File: src/rtl/sub_share_arbiter.sv
// sub_share_arbiter: round-robin shared WIDTH-bit subtractor; define SUB_SATURATE_EN to clamp underflow to 0
module sub_share_arbiter #(
  parameter int WIDTH = 8,
  parameter int NREQ = 4,
  localparam int IDW = $clog2(NREQ)
) (
  input  logic                    clk,
  input  logic                    rst,
  input  logic [NREQ-1:0]         req,
  input  logic [NREQ*WIDTH-1:0]   a_in,
  input  logic [NREQ*WIDTH-1:0]   b_in,
  output logic [NREQ-1:0]         gnt,
  output logic                    res_valid,
  input  logic                    res_ready,
  output logic [WIDTH-1:0]        res,
  output logic [IDW-1:0]          res_id,
  output logic                    borrow
);
  typedef enum logic [1:0] {IDLE, EXEC, RESP} state_t;
  state_t state, state_nxt;
  logic [IDW-1:0] ptr, id, win, j;
  logic [IDW:0] s;
  logic [WIDTH-1:0] op_a, op_b;
  logic [WIDTH-1:0] a_arr [NREQ];
  logic [WIDTH-1:0] b_arr [NREQ];
  genvar i;
  for (i = 0; i < NREQ; i++) begin : g_unpack
    assign a_arr[i] = a_in[i*WIDTH +: WIDTH];
    assign b_arr[i] = b_in[i*WIDTH +: WIDTH];
  end
  assign gnt = state == EXEC ? NREQ'(1) << id : '0;
  assign res_valid = state == RESP;
  // winner: first requester at or after ptr, scanning downward so the nearest one is assigned last
  always_comb begin
    win = '0;
    s = '0;
    j = '0;
    for (int k = NREQ-1; k >= 0; k--) begin
      s = {1'b0, ptr} + (IDW+1)'(k);
      j = s >= (IDW+1)'(NREQ) ? IDW'(s - (IDW+1)'(NREQ)) : IDW'(s);
      win = req[j] ? j : win;
    end
  end
  // state register
  always_ff @(posedge clk)
    state <= rst ? IDLE : state_nxt;
  // next state: grant from IDLE, one compute cycle, hold result until accepted
  always_comb begin
    state_nxt = state;
    state_nxt = state == IDLE ? (|req ? EXEC : IDLE) :
                state == EXEC ? RESP : (res_ready ? IDLE : RESP);
  end
  // operand capture, result computation and round-robin pointer update
  always_ff @(posedge clk) begin
    if (rst) begin
      ptr <= '0;
      id <= '0;
      op_a <= '0;
      op_b <= '0;
      res <= '0;
      res_id <= '0;
      borrow <= 1'b0;
    end else begin
      if (state == IDLE && |req) begin
        op_a <= a_arr[win];
        op_b <= b_arr[win];
        id <= win;
      end
      if (state == EXEC) begin
`ifdef SUB_SATURATE_EN
        res <= op_a < op_b ? '0 : op_a - op_b;
`else
        res <= op_a - op_b;
`endif
        borrow <= op_a < op_b;
        res_id <= id;
      end
      if (state == RESP && res_ready)
        ptr <= id == IDW'(NREQ-1) ? '0 : id + 1'b1;
    end
  end
endmodule

File: config.mk
export PLATFORM = ihp-sg13g2
export DESIGN_NAME = sub_share_arbiter
export DESIGN_NICKNAME = d
export VERILOG_FILES = /design/src/rtl/sub_share_arbiter.sv
export SDC_FILE = /design/constraint.sdc
export NUM_CORES = 1
export LEC_CHECK = 0
export BUFFER_PORTS_ARGS = -buffer_cell sg13g2_buf_2
export CAP_MARGIN = 20
export CORE_UTILIZATION = 30
export CTS_CLUSTER_DIAMETER = 150
export DETAILED_ROUTE_END_ITERATION = 8
export MAX_ROUTING_LAYER = Metal4
export REMOVE_ABC_BUFFERS = 1
export SLEW_MARGIN = 20
export SYNTH_ARGS = -nofsm -noshare
export SYNTH_HDL_FRONTEND = slang
export SYNTH_SLANG_ARGS = --single-unit
File: constraint.sdc
create_clock -name clk -period 1.6 [get_ports clk]
set_input_delay 0.4 -clock clk [delete_from_list [all_inputs] [get_ports clk]]
set_output_delay 0.4 -clock clk [all_outputs]
set_load 0.05 [all_outputs]
Word level (Yosys, flattened, before mapping):

Cells that the tools add are included.
Widths: inputs -> output; s select.

* bits in registers: 33
* word-level logic and storage cells: 64

* add/subtract/negate cells: 9
* $lt $le $gt $ge: 10
* equal/unequal tests: 3
* shift operators: 1
* mux-type cells: 28
* bitwise logic cells: 1
* reductions and logical operators: 4

Operators by type and width (count)
* $bmux 8 s2: 2
* $mux 8: 4
* $mux 2: 12
* $ge 3x3->1 const B: 4
* $lt 2x3->1 const B: 4
* $bmux 1 s2: 4
* $lt 8x8->1: 1
* $sub 2x1->2 const B: 4
* $sub 8x8->8: 1
* $add 2x2->3 const B: 2
* $mux 1: 5
* $eq 2x2->1 const B: 2
* $mux 4: 1
* $reduce_or 4->1: 1
* $shl 1x2->4 const A: 1
* $add 2x1->3 const B: 1
* $ge 2x3->1 const B: 1
* $not 2->3: 1
* $add 2x1->2 const B: 1
* $eq 2x1->1 const B: 1
* $logic_and 1x1->1: 2
* $logic_not 2->1: 1

Longest topological paths before layout:

Gate-level depths: netlist (run 1).

* depth after elaboration: 13
* gate-level depth with buffers: 9

Worst setup path before layout (run 1):

Ideal clock, no wire load.

* path type: reg2out
* start point: register state[0]
* end point: output gnt[0]
* arrival time: 1.081 ns
* data required time: 1.200 ns
* setup slack: 0.119 ns
* stages on the path, launching flop included: 5
* buffers on the path: 2
* cells stage by stage: dfrbpq_1 buf_1 nand2b_1 buf_1 nor3_1

* longest elaborated chain between the ends: 2

Ends and longest elaborated chain
* from (decl): line 20 `state_t state, state_nxt;`
* from (signal assigned): line 46 `state <= rst ? IDLE : state_nxt;`
* $eq 2x1->1: line 31 `assign gnt = state == EXEC ? NREQ'(1) << id : '0;`
* $mux 4: line 31
* to (decl): line 12 `output logic [NREQ-1:0] gnt,`

Every way passes these cells.

Worst setup path in the final report (run 1):

* start point: register op_b[0]
* end point: register res[6]

* longest elaborated chain between the ends: 1

Ends and longest elaborated chain
* from (decl): line 23 `logic [WIDTH-1:0] op_a, op_b;`
* from (signal assigned): line 66 `op_b <= b_arr[win];`
* $sub 8x8->8: line 73 `res <= op_a - op_b;`
* to (signal assigned): line 73
* to (decl): line 15 `output logic [WIDTH-1:0] res,`

Every way passes these cells.
A chain may end at the register's enable or synchronous reset.

==> impl_results.md, run 1 <==
* Post-cts resize count at 0
* Fill cells at 804
* Placer Congestion at 0.636
* # DRC at 0
* Fin util at roughly 40%
* Synthesized area per cell at 17.2 um^2
* CTS Buffer Depth at 2
* Clock tree sinks at 33
* WP data required at approximately 1700 ps
* Power per cell area at 458 nW/um^2
* CTS tree: built
* Number of synthesized register bits at 33
* Worst slew pin tran at ~280 ps
* R2r setup slk at 250 ps
* Final setup skew at 4.11 ps
* Setup-failing EPs final at 0
* CP Capture Type: register
* Hold Fails Final Rpt at 0
* P_leak at around 470 nW
* Pre-antenna DRT Iters at 6
* Normalized max-slew margin at 88.9%
* Post-Route WL at 8230 um
* GRT Overall Usage at 7.24%
* CP max FO at 5
* Nets at between 400 and 500
* Ys Warns at 1
* Tcrit/Tclk final at between 80 and 90%
* Via count at 1879
* Core area at 12300 um^2
* Vias in the first global route at approximately 1900
* Post-route ant nets at 0
* Global-route wire length before repair at 12300 um
* Reg2reg start: op_b[0]
* Initial Util at 30.9%
* Worst setup path end: res[6]
* Total CTS buffers at 9
* CTS root buffer: buf_4
* Initial DRC Count at 97
* Arrival time at the worst endpoint at 1440 ps
* Largest net degree at the start of global routing at 9
* WL Metal4 at 72 um
* Cell count of the worst reg-to-reg path at 7
* Area grow syn2layout at 32.2%
* Slew Limit Fails at 0
* Max-fanout violation count at 0
* WL/cell at around 23 um
* N_taps at 0
* Post-DP HPWL at about 7000 um
* Critical path type: register to register
* Worst hold path type: register to register
* Antenna Diode Count at 0
* Worst-Skew Late Latency at 230 ps
* Post-Synthesis Cells at 220
* Max frequency at 0.743 GHz
* CP startpoint kind: register
* Post-CTS Setup Repair Bufs at 0
* Die ar. at 21700 um^2
* Critical Path Start: op_b[0]
* I/O Buffers at 86
* Post-synth top flop: dfrbpq_1
* Metal3 Routed Length at 3490 um
* Synth unique cells at 29
* H-tree depth at 3
* Worst IR Drop VDD at 4.77 mV
* Yosys top cell area share at 42.6%
* FP Rows at 29
* # hold bufs at CTS at 0
* Most area-consuming cells after synthesis: dfrbpq_1 43%, mux4_1 16%, a22oi_1 5.4%, xnor2_1 3.8%, inv_1 3.4%
* Outcome: completed
* Clock slew seen by the registers of the worst setup and hold paths at 40 ps
* DRT Metal2 WL at 4670 um
* Fin crit period at approximately 1300 ps
* Total grt overflow at 0
* Inst Count DP at 344
* Share of cells above drive strength 1 at 28.6%
* Vias per cell at about 5.2
* Post-synth top area cell: dfrbpq_1
* Initial antenna violation count at 0
* Max-cap viol count at 0
* Layout Cells excl Fill at 360
* Reg2reg end: res[6]
* Die H at 147 um
* Chip Width at 147 um
* RSZ-0062 raised after global routing: no
* Seq/Total Area, Yosys at 42.6%
* Mapped Area at 3790 um^2
* # IOs at 87
-- through the flow --
step | total power [mW] | hold WS [ps] | TNS, ps | area, um^2 | worst slack (ps)
2_1_floorplan | 1.71 | 289 | -13480 | 3910 | -817
3_3_place_gp | 1.88 | 282 | 0 | 4850 | 88.9
3_5_place_dp | 1.89 | 284 | 0 | 4850 | 64.5
4_1_cts | 2.32 | 296 | 0 | 5020 | 244
5_1_grt | 2.42 | 301 | 0 | 5020 | 163
6_report | 2.30 | 298 | 0 | 5020 | 253
-- layer usage --
layer   global-route usage [%]  up-vias  share of wire, %
Metal2                    13.4      798                57
Metal5                       -        -                 0
Metal1                       -     1060                 -
Metal4                       0        0              0.87
Metal3                    8.10       21                42
-- cells by family after synthesis --
| family | after synthesis | synth area share (%) |
|---|---|---|
| DFF | 33 | 42.6 |
| muxes | 18 | 17.0 |
| xor gates and xnor gates | 11 | 4.21 |
| buffers and inverters | 36 | 6.46 |
| other | 1 | 0.191 |
| and+or+nand+nor | 71 | 15.8 |
| AOI/OAI and AO/OA | 50 | 13.6 |
-- state kept, by name, summed over array words and instances, names as in the netlist --
| register | flops |
|---|---|
| borrow | 1 |
| id | 2 |
| op_a | 8 |
| op_b | 8 |
| ptr | 2 |
| res | 8 |
| res_id | 2 |
| state | 2 |
-- synth_stat cells, types with 6 or more instances --
library cell and instances:
nor2b_1 8, inv_1 24, nor3_1 7, nor2_1 17
buf_2 6, dfrbpq_1 33, a21oi_1 11, nand2_1 17
xnor2_1 10, and2_1 7, mux4_1 16, nand2b_1 6
a22oi_1 19, o21ai_1 14
-- critical path: stages (launching register included) --
cell	delay [ps]
dfrbpq_1	200
nor2b_2	160
a221oi_1	140
o21ai_1	170
a21oi_2	110
a22oi_1	230
xnor2_1	130
o21ai_1	100
-- cell usage in the layout (no fill, tap or decap), types with 3 or more instances in the layout --
| cell | netlist | layout |
|---|---|---|
| a21oi_1 | 11 | 11 |
| buf_1 | 5 | 12 |
| tiehi | 1 | 33 |
| nor2_1 | 17 | 17 |
| a22oi_1 | 19 | 19 |
| nand2b_1 | 6 | 6 |
| buf_2 | 6 | 91 |
| buf_4 | 0 | 9 |
| nor2b_1 | 8 | 8 |
| nor3_1 | 7 | 7 |
| and2_1 | 7 | 7 |
| inv_1 | 24 | 31 |
| mux4_1 | 16 | 16 |
| xnor2_1 | 10 | 10 |
| dfrbpq_1 | 33 | 33 |
| a221oi_1 | 3 | 3 |
| o21ai_1 | 14 | 14 |
| nand2_1 | 17 | 17 |
-- report_power, final --
part / switching (mW) / total [mW] / internal [mW]
clock network: 0.208 / 0.428 / 0.219
registers: 0.0523 / 1.30 / 1.25
logic: 0.300 / 0.568 / 0.269
-- layout make-up --
cell class                 count  area [um^2]  area share [%]
timing repair buffer         104          936            18.7
clock inverter                 7         38.1           0.760
multi-input combinational    150         1920            38.4
tie                           33          240            4.78
clock buffer                   9          131            2.60
sequential                    33         1620            32.2
inverter                      24          131            2.60
-- how the worst min path moves through the flow --
| stage | endpoint | slack [ps] | startpoint | depth (start not counted) |
|---|---|---|---|---|
| after global placement | res[3] | 280 | res[3] | 2 |
| after detailed placement | res[6] | 280 | res[6] | 2 |
| after floorplan | ptr[0] | 290 | ptr[0] | 2 |
| after CTS | res[6] | 300 | res[6] | 2 |
| after global routing | res[6] | 300 | res[6] | 2 |
| final | res_id[0] | 300 | res_id[0] | 2 |
Power figures use the tool's default switching activity.
==> run 2: changes to the inputs <==
- clock period: 1.6 -> 1.15 ns (I/O delays scaled with it)
==> run 2 against run 1 <==
Net effect:
- the flow now finishes with violations (setup timing)
- utilization is 3.9 points higher
- first-iteration DRC count is 3.1% higher
- final area is 9.6% higher
- sequential share of layout area is 2.6 points lower
==> impl_results.md, run 2 (synthesis gave the netlist of run 1 again) <==
* Worst-Skew Late Latency at 220 ps (was 230 ps)
* P_leak at 452 nW (was 471 nW)
* Power per cell area at 606 nW/um^2 (was 458 nW/um^2)
* Pre-CTS WS at -262 ps (was 64.5 ps)
* Clock tree sinks at 33 (unchanged)
* WP data required at 1240 ps (was 1700 ps)
* Tcrit/Tclk final at 107% (was 84.2%)
* Largest net degree at the start of global routing at 9 (unchanged)
* Arrival time at the worst endpoint at 1320 ps (was 1440 ps)
* H-tree depth at 3 (unchanged)
* N_taps at 0 (unchanged)
* Commonest non-fill, non-tap cell in the layout: buf_2 (unchanged)
* Vias in the first global route at 2067 (was 1941)
* Slew Limit Fails at 0 (unchanged)
* FP Rows at 29 (unchanged)
* # hold bufs at CTS at 0 (unchanged)
* Total CTS buffers at 9 (unchanged)
* Max-cap viol count at 0 (unchanged)
* Worst IR Drop VDD at 12.2 mV (was 4.77 mV)
* Smallest setup slack after layout at -78.2 ps (was 253 ps)
* Regs by FF count: op_a x8, op_b x8, res x8 (unchanged)
* DRT Metal2 WL at 5130 um (was 4670 um)
* Metal3 Routed Length at 3470 um (was 3490 um)
* Worst hold path type: register to register (unchanged)
* I/O Buffers at 86 (unchanged)
* Area grow syn2layout at 44.9% (was 32.2%)
* Normalized max-slew margin at 89.0% (was 88.9%)
* CP startpoint kind: register (unchanged)
* RSZ-0062 raised after global routing: yes (was no)
* Chip Width at 147 um (unchanged)
* # IOs at 87 (unchanged)
* Register area at 1630 um^2 (was 1620 um^2)
* WL/cell at 21.9 um (was 22.9 um)
* # DRC at 0 (unchanged)
* Fin util at 44.8% (was 40.9%)
* Vias per cell at 4.85 (was 5.22)
* Most frequent cells in the layout: 89 x buf_2, 38 x buf_1, 33 x tiehi (was 91 x buf_2, 33 x dfrbpq_1, 33 x tiehi)
* Pwr Total at 3.33 mW (was 2.30 mW)
* Failing checks: setup timing
* Layout Cells excl Fill at 395 (was 360)
* CP max FO at 5 (unchanged)
* Post-DP HPWL at 7130 um (was 6910 um)
* Area of the multi-input gates at 1970 um^2 (was 1920 um^2)
* Die ar. at 21700 um^2 (unchanged)
* Setup-failing EPs final at 17 (was 0)
* Max frequency at 0.814 GHz (was 0.743 GHz)
* Initial DRC Count at 100 (was 97)
* Outcome: finished, violations left (was completed)
* CTS root buffer: buf_4 (unchanged)
* Inst Count DP at 370 (was 344)
* GRT Overall Usage at 7.48% (was 7.24%)
* Final hold slack at 292 ps (was 298 ps)
* Worst slew pin tran at 276 ps (was 278 ps)
* Post-route ant nets at 0 (unchanged)
* CTS tree: built (unchanged)
* Die H at 147 um (unchanged)
* Final setup skew at 4.46 ps (was 4.11 ps)
* Total grt overflow at 0 (unchanged)
* Fill cells at 762 (was 804)
* Nets at 461 (was 426)
* Max-fanout violation count at 0 (unchanged)
* WL Metal4 at 46 um (was 72 um)
* Hold Fails Final Rpt at 0 (unchanged)
* Via count at 1917 (was 1879)
* Placer Congestion at 0.636 (about the same)
* Pre-antenna DRT Iters at 4 (was 6)
* CP Capture Type: register (unchanged)
* CTS Buffer Depth at 2 (unchanged)
* Antenna Diode Count at 0 (unchanged)
* Share of cells above drive strength 1 at 32.7% (was 28.6%)
* Fin crit period at 1230 ps (was 1350 ps)
* Clock slew seen by the registers of the worst setup and hold paths at 40 ps (about the same)
* Critical path type: register to register (unchanged)
* Initial Util at 30.9% (unchanged)
* Global-route wire length before repair at 12900 um (was 12300 um)
* Core area at 12300 um^2 (unchanged)
* Post-Route WL at 8650 um (was 8230 um)
* Initial antenna violation count at 0 (unchanged)
-- run 2: metrics by stage --
| step | setup TNS, ps | instance area (um^2) |
|---|---|---|
| CTS | -632 | 5410 |
| floorplan | -20080 | 3910 |
| global route | -2040 | 5490 |
| global placement | -3510 | 5100 |
| finish | -512 | 5490 |
| detailed placement | -4100 | 5100 |
-- run 2: repair_timing --
item,4_1_cts,5_1_grt
pin swaps,25,11
setup buffers,7,5
setup endpoints to repair,23,26
cloned,0,0
resized for setup,19,12
-- run 2: cell type report --
cell class / instances / area share (%)
multi-input combinational: 150 / 35.9
sequential: 33 / 29.6
timing repair buffer: 139 / 24.6
tie: 33 / 4.36
inverter: 24 / 2.41
clock buffer: 9 / 2.38
clock inverter: 7 / 0.694
-- run 2: critical path, stage by stage, from the launching register on --
cell and delay (ps):
dfrbpq_2 190, nand2b_1 90, a221oi_1 150, buf_2 130, o21ai_1 90, a21oi_2 90
a22oi_1 60, buf_2 110, xnor2_1 100, o21ai_1 80
-- run 2: final timing paths --
path | endpoint | cells past startpoint | slack [ps] | start
hold reg to reg | res[6] | 2 | 290 | res[6]
hold / removal | res[6] | 2 | 290 | res[6]
setup / recovery | res[6] | 9 | -80 | op_b[1]
setup reg to reg | res[6] | 9 | -80 | op_b[1]
-- run 2: layer usage --
layer,vias up,track usage (%),share of wire [%]
Metal1,1133,-,-
Metal5,-,-,0
Metal3,13,8.34,40
Metal4,0,0,0.53
Metal2,771,13.8,59
-- run 2: where the power goes --
group          total, mW  internal (mW)  switching (mW)
Combinational      0.919          0.464           0.455
Clock              0.596          0.305           0.291
Sequential          1.81           1.74          0.0696
Total               3.33           2.51           0.815
